$ cat src/rtl/mips_pkg.sv
// Shared types and constants for the MIPS fetch front end.
package mips_pkg;

   localparam int WORD_W = 32;
   localparam int JIDX_W = 26;

   localparam logic [WORD_W-1:0] NOP = 32'h0000_0000;

   typedef enum logic [1:0] {
      BOOT,
      REQ,
      VALID
   } fetch_state_e;

endpackage

$ cat src/rtl/next_pc_sel.sv
// Branch, jump and jump-register target formation with the redirect priority mux.
module next_pc_sel
   import mips_pkg::*;
(
   input  logic [WORD_W-1:0] pc_plus4,
   input  logic [WORD_W-1:0] branch_offset_sl2,
   input  logic [JIDX_W-1:0] jump_index,
   input  logic [WORD_W-1:0] jump_reg_addr,
   input  logic              branch_taken,
   input  logic              jump,
   input  logic              jump_reg,
   output logic [WORD_W-1:0] next_pc,
   output logic              misalign
);

   logic [WORD_W-1:0] branch_target;
   logic [WORD_W-1:0] jump_target;
   logic [WORD_W-1:0] jr_target;

   // Branch overflow wraps silently; the PC is a plain 32-bit modulo counter.
   assign branch_target = pc_plus4 + branch_offset_sl2;
   assign jump_target   = {pc_plus4[WORD_W-1:WORD_W-4], jump_index, 2'b00};
   assign jr_target     = {jump_reg_addr[WORD_W-1:2], 2'b00};

   always_comb begin
      // NOTE: every output gets a default first, so no path can infer a latch.
      next_pc  = pc_plus4;
      misalign = 1'b0;
      if (jump_reg) begin
         next_pc  = jr_target;
         misalign = |jump_reg_addr[1:0];
      end else if (jump) begin
         next_pc = jump_target;
      end else if (branch_taken) begin
         next_pc = branch_target;
      end
   end

endmodule

$ cat src/rtl/pc_fetch_unit.sv
// PC register and fetch sequencer: request/ready handshake with instruction
// memory, one registered instruction presented to decode at a time.
module pc_fetch_unit
   import mips_pkg::*;
#(
   parameter logic [WORD_W-1:0] RESET_VECTOR = 32'h0000_0000
) (
   input  logic              clk,
   input  logic              rst_n,
   input  logic [WORD_W-1:0] branch_offset_sl2,
   input  logic              branch_taken,
   input  logic              jump,
   input  logic [JIDX_W-1:0] jump_index,
   input  logic              jump_reg,
   input  logic [WORD_W-1:0] jump_reg_addr,
   input  logic              stall,
   output logic              imem_req,
   output logic [WORD_W-1:0] imem_addr,
   input  logic              imem_ready,
   input  logic [WORD_W-1:0] imem_rdata,
   output logic              instr_valid,
   output logic [WORD_W-1:0] instr,
   output logic [WORD_W-1:0] pc,
   output logic [WORD_W-1:0] pc_plus4,
   output logic              addr_err
);

   fetch_state_e      state_q, state_d;
   logic [WORD_W-1:0] pc_q, pc_d;
   logic [WORD_W-1:0] instr_q, instr_d;
   logic              instr_valid_q, instr_valid_d;
   logic              addr_err_q, addr_err_d;

   logic [WORD_W-1:0] next_pc;
   logic              misalign;

   assign pc_plus4 = pc_q + 32'd4;

   next_pc_sel u_next_pc_sel (
      .pc_plus4          (pc_plus4),
      .branch_offset_sl2 (branch_offset_sl2),
      .jump_index        (jump_index),
      .jump_reg_addr     (jump_reg_addr),
      .branch_taken      (branch_taken),
      .jump              (jump),
      .jump_reg          (jump_reg),
      .next_pc           (next_pc),
      .misalign          (misalign)
   );

   always_comb begin
      state_d       = state_q;
      pc_d          = pc_q;
      instr_d       = instr_q;
      instr_valid_d = instr_valid_q;
      addr_err_d    = 1'b0;
      unique case (state_q)
         BOOT: state_d = REQ;
         REQ: begin
            if (imem_ready) begin
               instr_d       = imem_rdata;
               instr_valid_d = 1'b1;
               state_d       = VALID;
            end
         end
         VALID: begin
            // Redirects are only looked at on the cycle decode accepts the instruction.
            if (!stall) begin
               pc_d          = next_pc;
               instr_valid_d = 1'b0;
               addr_err_d    = misalign;
               state_d       = REQ;
            end
         end
         default: state_d = BOOT;
      endcase
   end

   // NOTE: state registers use non-blocking assignments so all flops update together.
   always_ff @(posedge clk or negedge rst_n) begin
      if (!rst_n) begin
         state_q       <= BOOT;
         pc_q          <= RESET_VECTOR;
         instr_q       <= NOP;
         instr_valid_q <= 1'b0;
         addr_err_q    <= 1'b0;
      end else begin
         state_q       <= state_d;
         pc_q          <= pc_d;
         instr_q       <= instr_d;
         instr_valid_q <= instr_valid_d;
         addr_err_q    <= addr_err_d;
      end
   end

   assign imem_req    = (state_q == REQ);
   assign imem_addr   = pc_q;
   assign pc          = pc_q;
   assign instr       = instr_q;
   assign instr_valid = instr_valid_q;
   assign addr_err    = addr_err_q;

endmodule
$ cat config.mk
export PLATFORM = ihp-sg13g2
export DESIGN_NAME = pc_fetch_unit
export DESIGN_NICKNAME = d
export VERILOG_FILES = /design/src/rtl/mips_pkg.sv /design/src/rtl/next_pc_sel.sv /design/src/rtl/pc_fetch_unit.sv
export SDC_FILE = /design/constraint.sdc
export NUM_CORES = 1
export LEC_CHECK = 0
export ABC_CLOCK_PERIOD_IN_PS = 7600
export BUFFER_PORTS_ARGS = -buffer_cell sg13g2_buf_2
export CAP_MARGIN = 20
export CORE_MARGIN = 22
export CORE_UTILIZATION = 50
export DETAILED_ROUTE_END_ITERATION = 10
export GPL_ROUTABILITY_DRIVEN = 0
export GPL_TIMING_DRIVEN = 0
export PLACE_DENSITY = 0.79
export SYNTH_ARGS = -nofsm -noshare
export SYNTH_HDL_FRONTEND = slang
export SYNTH_HIERARCHICAL = 1
export SYNTH_SLANG_ARGS = --single-unit
$ cat constraint.sdc
create_clock -name clk -period 7.6 [get_ports clk]
set_input_delay 1.52 -clock clk [delete_from_list [all_inputs] [get_ports clk]]
set_output_delay 1.52 -clock clk [all_outputs]
set_load 0.01 [all_outputs]
# Word level (Yosys, flattened, before mapping)
# Index checks and enable logic that the tools add are counted.
# classes
addsub,2
multipliers,0
div_mod_pow,0
magnitude_cmp,0
n_eq_ne,4
n_shift,0
muxes,12
bitwise,1
reduce_logical,7
# op_table
operator,n
$mux W32,3
$add A32 B3 Y32 const B,1
$add A32 B32 Y32,1
$pmux W2 S3,1
$reduce_and A2 Y1,3
$mux W1,5
$mux W2,2
$reduce_and A3 Y1,1
$eq A2 B1 Y1 const B,1
$eq A2 B2 Y1 const B,1
$logic_not A2 Y1,1
$ne A2 B1 Y1 const B,1
$ne A2 B2 Y1 const B,1
$pmux W1 S2,1
$reduce_bool A2 Y1,1
$reduce_or A2 Y1,1
$not A1 Y1,1
# word_totals
ff_bits,68
latchBits,0
mem_bits_rw,0
romBits,0
word_cells,31
memories,0

# Logic depth before layout (Yosys ltp)
# Gate-level depths: netlist of the first run.
# depth
depth_word,5
mapped_depth,22
ltp_nobuf,18

# Cells and area by module
# The synthesis of the first run kept the hierarchy.
# by_module_without_submodules
module,instances,cells_each,area_each_um2,seq_area_each_um2
pc_fetch_unit,1,279,5835.1,3331.2
next_pc_sel,1,490,4983.8,0.0

# Worst setup path before layout of the first run
# Ideal clock, no wire load.
# synth_timing
path_kind,input to register
start,in branch_offset_sl2[10]
end,"reg pc_q[22], in the netlist imem_addr[22]"
setup_time_ns,0.130
t_arrival_ns,3.122
t_required_ns,7.470
path_slack_ns,4.347
path_stages,16
cell_sequence,buf_8 xnor2_1 nor4_2 nand2b_1 a21oi_1 nor4_2 nand4_1 and4_1 buf_2 o21ai_1 and3_1 nor3_2 xnor2_1 a21oi_1 nand2_1 o21ai_1
# synth_between
elab_chain_len,4
# synth_rtl
item,line,text
"start, declared",pc_fetch_unit.sv:10,"input logic [WORD_W-1:0] branch_offset_sl2,"
$add A32 B32 Y32,next_pc_sel.sv:21,assign branch_target = pc_plus4 + branch_offset_sl2;
$mux W32,next_pc_sel.sv:34,end else if (branch_taken) begin
$mux W32,next_pc_sel.sv:32,end else if (jump) begin
$mux W32,next_pc_sel.sv:29,if (jump_reg) begin
named net next_pc[22],pc_fetch_unit.sv:34,logic [WORD_W-1:0] next_pc;
"end signal, assigned",pc_fetch_unit.sv:89,pc_q <= pc_d;
"end, declared",pc_fetch_unit.sv:29,"logic [WORD_W-1:0] pc_q, pc_d;"
# The timed path passes the listed nets, and every way through them passes these cells.
# A chain may end at the register's enable or synchronous reset.

# Final worst setup path of the first run
# layout_timing
start,"reg pc_q[2], in the netlist imem_addr[2]"
end,out pc_plus4[20]
# layout_between
elab_chain_len,1
# layout_rtl
item,line,text
$add A32 B3 Y32,pc_fetch_unit.sv:37,assign pc_plus4 = pc_q + 32'd4;
"end, declared",pc_fetch_unit.sv:24,"output logic [WORD_W-1:0] pc_plus4,"
# No other way between the ends.

==> results of run 1 <==
-- Yosys cell counts, types with 10 or more instances --
cell	n	share of area, %
xor2_1	35	4.7
xnor2_1	56	7.5
nor2_1	56	3.8
a21o_1	14	1.6
a221oi_1	10	1.3
nor3_1	22	1.8
dfrbpq_1	68	31
buf_1	67	4.5
nand3_1	17	1.4
nand2b_1	10	0.84
a21oi_1	34	2.9
nand4_1	10	1.0
mux2_1	61	10
a22oi_1	10	1.0
o21ai_1	75	6.3
inv_1	35	1.8
nand2_1	95	6.4
-- logic make-up after synthesis --
| logic type | after synthesis | synth area share, % |
|---|---|---|
| and+or+nand+nor | 281 | 23.4 |
| AOI/OAI and AO/OA | 146 | 13.5 |
| buffers and inverters | 120 | 9.27 |
| xor gates and xnor gates | 91 | 12.2 |
| DFF | 68 | 30.8 |
| muxes | 63 | 10.8 |
-- metrics by stage --
stage	cell area (um^2)	worst slack [ns]
2_1_floorplan	10800	4.35
5_1_grt	14100	3.83
3_5_place_dp	13300	3.83
6_report	14100	3.92
3_3_place_gp	13100	3.86
4_1_cts	14100	3.95
-- routing by layer --
metal / vias up / wire (um)
Metal2: 2888 / 16900
Metal1: 3277 / -
Metal4: 2 / 943
Metal5: - / 8
Metal3: 150 / 15200
-- sequential cells by signal, indices dropped and copies added, names as in the netlist --
register	flops
instr_valid	1
imem_addr	32
state_q	2
instr	32
addr_err	1
-- layout make-up --
type                            count  area, um^2
Buffer                             85         813
Timing Repair Buffer              284        2510
Multi-Input combinational cell    581        6480
Sequential cell                    68        3330
Clock buffer                       17         749
Clock inverter                     12        65.3
Fill cell                        1074        6950
Inverter                           35         191
-- worst max-delay path by stage --
stage / start / to / slack (ns)
3_5_place_dp: branch_offset_sl2[0] / imem_addr[30] / 3.83
2_1_floorplan: branch_offset_sl2[10] / imem_addr[22] / 4.35
3_3_place_gp: branch_offset_sl2[0] / imem_addr[30] / 3.86
4_1_cts: imem_addr[3] / pc_plus4[20] / 3.95
5_1_grt: imem_addr[3] / pc_plus4[28] / 3.83
6_report: imem_addr[2] / pc_plus4[20] / 3.92
-- power by group through the flow --
| stage | Clock, mW | Sequential [mW] | Combinational, mW |
|---|---|---|---|
| after global placement | 0 | 0.830 | 1.15 |
| after global routing | 0.472 | 0.854 | 1.29 |
| after floorplan | 0 | 0.839 | 0.717 |
| after CTS | 0.457 | 0.835 | 1.19 |
| after detailed placement | 0 | 0.837 | 1.18 |
| final | 0.454 | 0.837 | 1.19 |
==> results.json, run 1 <==
{
  "grt_first_pass_wirelength_mm": 48.2,
  "hold_depth": 1,
  "use_metal2_pct": 29.3,
  "yosysWarnings": 4,
  "reg2reg_depth": 22,
  "worstHoldStart": "instr[28]",
  "hpwl_mm": 27.8,
  "numCtsBuffers": 17,
  "skew_ns": 0.00334,
  "syn_inst": 769,
  "cp.depth": 8,
  "net-switching-power_mw": 0.866,
  "port_buffers": 248,
  "comb_power_share_pct": 48.0,
  "slew-limit-headroom_pct": 84.0,
  "via_per_inst": 5.84,
  "finalHoldViolations": 0,
  "grt_antenna_before_repair": 0,
  "max_cap_viol_count": 0,
  "finalNetCount": 1201,
  "setup_viol": 0,
  "worst-endpoint-arrival_ns": 2.16,
  "syn_area_per_cell_um2": 14.1,
  "worstPathRequired_ns": 6.08,
  "clkPwrFrac_pct": 18.3,
  "synth_nets": 898,
  "ctsResizeCount": 0,
  "tritoncts": "built",
  "clk_root_buffer_cell": "buf_8",
  "finalSetupTns_ns": 0,
  "grt_max_degree": 17,
  "cpMaxStageDelayCell": "nand4_1",
  "drt-total-wl_mm": 33.1,
  "switching_share_pct": 34.9,
  "vdd_drop_max_mv": 3.53,
  "finalMaxSlewViolations": 0,
  "die_h_um": 191,
  "cts_setup_buffers": 0,
  "drc": 0,
  "drt-wirelength-per-cell_um": 30.6,
  "yosysUniqueCellTypes": 38,
  "dieArea_um2": 36500,
  "critPathKind": "flop to output pin",
  "num_antenna_cells": 0,
  "clock_sink_count": 68,
  "cts_hold_buf": 0,
  "max_freq_mhz": 272,
  "ioPinCount": 260,
  "dr.pass1.iters": 4,
  "path_cells": "and4_1, buf_4, nand4_1, buf_4, buf_1, nor3_2, xor2_1, buf_2",
  "worst-path-max-fanout": 8,
  "path_delay_family": "buffers and inverters",
  "placed_cells": 1053,
  "fin_crit_ns": 3.68,
  "internal-power_mw": 1.61,
  "crit_buf_inv": 4,
  "rsz0062_at_grt": "false",
  "whs_endpoint": "instr[28]",
  "layout_common_cells": "251 x buf_2, 103 x buf_1, 95 x nand2_1",
  "cp-start-kind": "flop",
  "power.density_nw_per_um2": 175,
  "gr-total-overflow": 0,
  "power_mw": 2.48,
  "seq_power_share_pct": 33.7,
  "gr-max-usage-layer": "Metal2",
  "gr-usage-metal4_pct": 0.0616,
  "hold_path_class": "flop to flop",
  "clock_path_buffers": 2,
  "drv_fanout": 1,
  "r2r_start": "imem_addr[2]",
  "tightest_slew_ns": 0.402,
  "antenna_left": 0,
  "coreArea_um2": 21100,
  "clk_latency_ns": 0.29,
  "grt_pass1_vias": 6292,
  "status": "finished, violations left",
  "rrSetupSlack_ns": 4.03,
  "violations": "max-fanout violations",
  "vias": 6317,
  "r2r_end": "imem_addr[30]",
  "metal3_usage_pct": 19.3,
  "drive_gt1_share_pct": 28.1,
  "ys_seq_elements": 68,
  "die_x_um": 191,
  "area_growth_pct": 30.7,
  "rows": 38,
  "start_util_pct": 51.3,
  "initialDrtViolationCount": 351,
  "path_clk_slew_ns": 0.03,
  "globalRouteTotalUtil_pct": 11.9,
  "final_common_cell": "buf_2",
  "fin_cells": 1082,
  "cts_max_level": 4,
  "leakagePower_nw": 535,
  "tap-cell-count": 0,
  "cpPeakStageDelay_ns": 0.36,
  "finalHoldWorstSlack_ns": 0.316,
  "finalCritPeriodShare_pct": 48.4,
  "fin_util_pct": 67.0,
  "cp-end-kind": "output pin",
  "ys.flop_type": "dfrbpq_1",
  "ys_seq_area_share_pct": 30.8,
  "synth_area_um2": 10800,
  "cp_common_cell": "buf_4"
}
Power figures use the tool's default switching activity.
==> run 2, diff against run 1 <==
--- a/config.mk
+++ b/config.mk
@@ -5,15 +5,15 @@
 export SDC_FILE = /design/constraint.sdc
 export NUM_CORES = 1
 export LEC_CHECK = 0
-export ABC_CLOCK_PERIOD_IN_PS = 7600
+export ABC_CLOCK_PERIOD_IN_PS = 3200
 export BUFFER_PORTS_ARGS = -buffer_cell sg13g2_buf_2
 export CAP_MARGIN = 20
 export CORE_MARGIN = 22
-export CORE_UTILIZATION = 50
+export CORE_UTILIZATION = 47
 export DETAILED_ROUTE_END_ITERATION = 10
 export GPL_ROUTABILITY_DRIVEN = 0
 export GPL_TIMING_DRIVEN = 0
-export PLACE_DENSITY = 0.79
+export PLACE_DENSITY = 0.78
 export SYNTH_ARGS = -nofsm -noshare
 export SYNTH_HDL_FRONTEND = slang
 export SYNTH_HIERARCHICAL = 1
==> constraint.sdc (replaced) <==
create_clock -name clk -period 3.2 [get_ports clk]
set_input_delay 0.64 -clock clk [delete_from_list [all_inputs] [get_ports clk]]
set_output_delay 0.64 -clock clk [all_outputs]
set_load 0.01 [all_outputs]
==> run 2 against run 1 <==
Net effect:
- the flow still finishes with violations (max-fanout violations)
- count of clock-buffer cells in the layout unchanged
- via count increased by 2.9%
- die area increased by 4.9%
- highest routed layer unchanged
- largest power group unchanged
- clock power increased by 140%
- register-to-register slack got worse by 3.9 ns
- cell count increased by 2.1%
==> results.json, run 2 (synthesis results as in run 1) <==
{
  "finalCritPeriodShare_pct": 95.7,
  "worst-endpoint-arrival_ns": 3.22,
  "cpMaxStageDelayCell": "dfrbpq_1",
  "max_cap_viol_count": 0,
  "grt_antenna_before_repair": 0,
  "hpwl_mm": 28.0,
  "finalNetCount": 1224,
  "seq_power_share_pct": 33.4,
  "cpPeakStageDelay_ns": 0.27,
  "leakagePower_nw": 594,
  "initialDrtViolationCount": 412,
  "metal3_usage_pct": 19.1,
  "use_metal2_pct": 27.9,
  "status": "finished, violations left",
  "tap-cell-count": 0,
  "grt_first_pass_wirelength_mm": 49.2,
  "comb_power_share_pct": 48.5,
  "violations": "max-fanout violations",
  "start_util_pct": 48.5,
  "worst-path-max-fanout": 8,
  "finalHoldViolations": 0,
  "fin_crit_ns": 3.06,
  "switching_share_pct": 35.1,
  "drt-total-wl_mm": 34.4,
  "clock_sink_count": 68,
  "skew_ns": 0.00511,
  "internal-power_mw": 3.88,
  "rsz0062_at_grt": "true",
  "tritoncts": "built",
  "finalMaxSlewViolations": 0,
  "clkPwrFrac_pct": 18.1,
  "worstPathRequired_ns": 3.36,
  "gr-usage-metal4_pct": 0.0577,
  "grt_max_degree": 17,
  "rows": 39,
  "antenna_left": 0,
  "critPathKind": "flop to flop",
  "setup_viol": 0,
  "layout_common_cells": "257 x buf_2, 118 x buf_1, 95 x nand2_1",
  "via_per_inst": 5.88,
  "ioPinCount": 260,
  "die_h_um": 196,
  "vdd_drop_max_mv": 5.24,
  "dr_wl_metal4_mm": 1.11,
  "wl_metal2_mm": 17.4,
  "clock_path_buffers": 2,
  "drive_gt1_share_pct": 29.0,
  "slew-limit-headroom_pct": 86.3,
  "cp-end-kind": "flop",
  "cts_max_level": 4,
  "num_antenna_cells": 0,
  "gr-total-overflow": 0,
  "power.density_nw_per_um2": 415,
  "area_growth_pct": 33.0,
  "port_buffers": 248,
  "final_common_cell": "buf_2",
  "tightest_slew_ns": 0.344,
  "path_cells": "and4_2, nand4_1, buf_4, buf_4, buf_2, nor3_2, xor2_1, buf_8, buf_1, nor3_1, o21ai_1, nand4_1, buf_2, buf_1, a21o_1, a221oi_1, a21oi_2, xnor2_1, a21o_1, nand3_1, nand2_1, o21ai_1",
  "grt_pass1_vias": 6429,
  "max_freq_mhz": 326,
  "dr.pass1.iters": 5,
  "drt-wirelength-per-cell_um": 31.1,
  "vias": 6502,
  "path_clk_slew_ns": 0.03,
  "die_x_um": 196,
  "cts_hold_buf": 0,
  "numCtsBuffers": 17,
  "finalHoldWorstSlack_ns": 0.302,
  "dieArea_um2": 38300,
  "drc": 0,
  "dr_wl_metal3_mm": 15.8,
  "cp-start-kind": "flop",
  "gr-max-usage-layer": "Metal2",
  "hold_path_class": "flop to flop",
  "clk_latency_ns": 0.29,
  "drv_fanout": 1,
  "globalRouteTotalUtil_pct": 11.5,
  "coreArea_um2": 22300,
  "net-switching-power_mw": 2.10,
  "power_mw": 5.98,
  "clk_root_buffer_cell": "buf_8"
}
## run 2: cell count changes in the layout (fill, tap and decap cells not counted)
cell,change
dfrbpq_1,-4
nor4_2,+3
nor3_1,-1
nor3_2,+1
nor4_1,-3
dfrbpq_2,+4
buf_4,+2
buf_1,+15
buf_2,+6
## run 2: layout make-up
type | instances | area [um^2]
fill | 1171 | 7910
multi-input combinational | 581 | 6520
sequential | 68 | 3340
timing repair buffer | 307 | 2700
buffer | 85 | 818
clock buffer | 17 | 749
inverter | 35 | 191
clock inverter | 12 | 65.3
## run 2: power by group through the flow
stage               Clock [mW]  Sequential, mW  Combinational, mW
global placement             0            1.97               2.74
finish                    1.08            1.99               2.90
floorplan                    0            1.99               1.70
global route              1.12            2.03               3.14
CTS                       1.09            1.99               2.84
detailed placement           0            1.99               2.80
## run 2: path summary, 6_finish.rpt
path,cells after the start,startpoint,end,slack [ns]
worst max register to register,22,imem_addr[7],imem_addr[26],0.14
max in group asynchronous,5,rst_n,instr[25],1.87
min in group asynchronous,2,rst_n,imem_addr[19],0.72
worst min-delay path,2,instr_valid,instr_valid,0.30
worst max-delay path,22,imem_addr[7],imem_addr[26],0.14
worst min register to register,2,instr_valid,instr_valid,0.30
## run 2: repair_timing
item                                   4_1_cts  5_1_grt
setup buffers                                4       18
endpoints found under the hold margin        0        0
gates cloned                                 0        0
resized for setup                            2       12
pin swaps                                    2        9
setup endpoints to repair                   12       12
## run 2: metrics by stage
step           cells  setup WS (ns)  area, um^2  util (%)  setup TNS, ns
2_1_floorplan    769          0.481       10800         -              0
3_3_place_gp    1017         -0.104       13100      58.6         -0.309
3_5_place_dp    1054         -0.324       13300      59.8          -1.72
4_1_cts         1087         0.0188       14200      63.7              0
5_1_grt         1105        -0.0415       14400      64.5         -0.103
6_report        1105          0.136       14400      64.5              0
## run 2: routing by layer
layer,part of all wire [%],vias up
Metal5,0.23,-
Metal4,3.2,6
Metal1,-,3310
Metal3,46,165
Metal2,51,3021
## run 2: critical path: cells and delay by family, from the launching register on
kind / cells / cell delay, ns
DFF: 1 / 0.27
xor gates and xnor gates: 2 / 0.31
AOI/OAI and AO/OA: 6 / 0.72
buffers and inverters: 7 / 0.80
and+or+nand+nor: 7 / 0.82
==> run 3, diff against run 2 <==
--- a/config.mk
+++ b/config.mk
@@ -9,11 +9,11 @@
 export BUFFER_PORTS_ARGS = -buffer_cell sg13g2_buf_2
 export CAP_MARGIN = 20
 export CORE_MARGIN = 22
-export CORE_UTILIZATION = 47
+export CORE_UTILIZATION = 48
+export CTS_BUF_LIST = sg13g2_buf_4 sg13g2_buf_8
 export DETAILED_ROUTE_END_ITERATION = 10
 export GPL_ROUTABILITY_DRIVEN = 0
-export GPL_TIMING_DRIVEN = 0
-export PLACE_DENSITY = 0.78
+export PLACE_DENSITY = 0.79
 export SYNTH_ARGS = -nofsm -noshare
 export SYNTH_HDL_FRONTEND = slang
 export SYNTH_HIERARCHICAL = 1
==> run 3 against run 2 <==
Net effect:
- the flow still finishes with violations (max-fanout violations)
- via count fell by 5.2%
- register-to-register slack improved by 0.06 ns
- count of clock-buffer cells in the layout did not move
- global-route usage fell by 0.97 points
- flip-flop and latch count did not move
- sequential power barely moved
- worst setup slack improved by 0.055 ns
- clock power fell by 38%
- critical path type unchanged
- cell count fell by 5.6%
- routed wire length fell by 10%
==> results.json, run 3 (synthesis results as in run 1) <==
{
  "status": "finished, violations left",
  "violations": "max-fanout violations",
  "via_per_inst": 5.91,
  "tightest_slew_ns": 0.615,
  "dr_wl_metal3_mm": 14.4,
  "leakagePower_nw": 627,
  "initialDrtViolationCount": 409,
  "clk_root_buffer_cell": "buf_8",
  "multiInputGateArea_um2": 6500,
  "num_antenna_cells": 0,
  "grt_antenna_before_repair": 0,
  "finalNetCount": 1162,
  "power_mw": 5.37,
  "vdd_drop_max_mv": 5.21,
  "clkPwrFrac_pct": 12.6,
  "rrSetupSlack_ns": 0.19,
  "rows": 39,
  "finalCritPeriodShare_pct": 94.0,
  "r2r_start": "imem_addr[3]",
  "critPathKind": "flop to flop",
  "dr.pass1.iters": 5,
  "layout_common_cells": "263 x buf_2, 95 x nand2_1, 75 x o21ai_1",
  "hpwl_mm": 25.2,
  "numCtsBuffers": 17,
  "setup_viol": 0,
  "grt_first_pass_wirelength_mm": 44.7,
  "die_x_um": 194,
  "gr-total-overflow": 0,
  "grt_max_degree": 17,
  "nFillCells": 1201,
  "start_util_pct": 49.0,
  "port_buffers": 259,
  "max_cap_viol_count": 0,
  "slew-limit-headroom_pct": 75.5,
  "reg2reg_depth": 19,
  "fin_crit_ns": 3.01,
  "final_common_cell": "buf_2",
  "switching_share_pct": 37.1,
  "post-place-ws_ns": 0.155,
  "cp-start-kind": "flop",
  "worstPathRequired_ns": 3.30,
  "vias": 6166,
  "worst-path-max-fanout": 8,
  "internal-power_mw": 3.37,
  "r2r_end": "imem_addr[30]",
  "antenna_left": 0,
  "clock_path_buffers": 2,
  "worst_slack_ns": 0.192,
  "setup.worst_path.end": "imem_addr[30]",
  "drt-wirelength-per-cell_um": 29.6,
  "drt-total-wl_mm": 30.9,
  "area_growth_pct": 23.5,
  "cp-startpoint": "imem_addr[3]",
  "seq_area_um2": 3330,
  "dieArea_um2": 37700,
  "cp-end-kind": "flop",
  "hold_path_class": "flop to flop",
  "cts_max_level": 4,
  "coreArea_um2": 22100,
  "finalSetupTns_ns": 0,
  "drive_gt1_share_pct": 29.1,
  "worst-endpoint-arrival_ns": 3.11,
  "dr_wl_metal4_um": 769,
  "max_freq_mhz": 332,
  "die_h_um": 194,
  "drv_fanout": 1,
  "clock_sink_count": 68,
  "finalMaxSlewViolations": 0,
  "globalRouteTotalUtil_pct": 10.5,
  "comb_power_share_pct": 50.8,
  "seq_power_share_pct": 36.6,
  "power.density_nw_per_um2": 402,
  "cts_hold_buf": 0,
  "ioPinCount": 260,
  "wl_metal2_mm": 15.7,
  "finalHoldViolations": 0,
  "skew_ns": 0.00831,
  "drc": 0,
  "tap-cell-count": 0,
  "net-switching-power_mw": 1.99,
  "finalHoldWorstSlack_ns": 0.310,
  "tritoncts": "built",
  "grt_pass1_vias": 6169,
  "path_clk_slew_ns": 0.03,
  "clk_latency_ns": 0.22
}
[run 3: cell types whose count changed in the layout (fill, tap and decap cells not counted), sizes merged]
cell / previous run / this run
buf: 409 / 347
[run 3: stage by stage]
step	instances	utilization [%]	area, um^2
after global routing	1043	60.5	13400
after floorplan	769	-	10800
final	1043	60.5	13400
after detailed placement	1000	57.8	12800
after global placement	1000	57.8	12800
after CTS	1029	60.0	13200
[run 3: critical path: stages, from the launching register on]
cell      delay [ns]
dfrbpq_1        0.27
and4_2          0.29
nand4_1         0.12
buf_2           0.16
buf_1           0.16
nor2_1          0.12
xnor2_1         0.19
a21o_1          0.16
a221oi_1        0.16
nor3_1          0.07
o21ai_1         0.20
nand2_1         0.11
nor4_2          0.15
nor3_1          0.10
a21oi_2         0.11
a21oi_2         0.09
xor2_1          0.11
a21o_1          0.12
nand3_1         0.06
mux2_1          0.11
[run 3: metal layers]
metal   global-route usage [%]  up-vias  share of wire (%)
Metal2                    25.4     2843                 51
Metal5                       0        -              0.065
Metal3                    17.5      141                 47
Metal1                       -     3180                  -
Metal4                  0.0966        2                2.5
[run 3: worst min path at each step]
stage | startpoint | end | slack (ns) | cells past startpoint
detailed placement | instr_valid | instr_valid | 0.30 | 2
floorplan | state_q[0] | state_q[1] | 0.28 | 1
global placement | instr_valid | instr_valid | 0.29 | 2
finish | instr_valid | instr_valid | 0.31 | 2
CTS | instr_valid | instr_valid | 0.31 | 2
global route | instr[22] | instr[22] | 0.33 | 1
[run 3: power groups by stage]
stage	logic, mW	clock network, mW	registers (mW)
3_3_place_gp	2.64	0	1.95
3_5_place_dp	2.66	0	1.96
6_report	2.73	0.674	1.97
4_1_cts	2.69	0.690	1.96
5_1_grt	2.97	0.724	2.00
2_1_floorplan	1.70	0	1.99
[run 3: timing repair]
item | 4_1_cts | 5_1_grt
setup buffers | 0 | 14
resized for setup | 0 | 3
setup endpoints to repair | 0 | 11
endpoints found under the hold margin | 0 | 0
[run 3: final cells by class]
cell class / count / share of cell area, %
Inverter: 35 / 1.43
Timing Repair Buffer: 330 / 21.5
Sequential cell: 68 / 24.9
Clock buffer: 17 / 3.00
Clock inverter: 12 / 0.489
Multi-Input combinational cell: 581 / 48.6
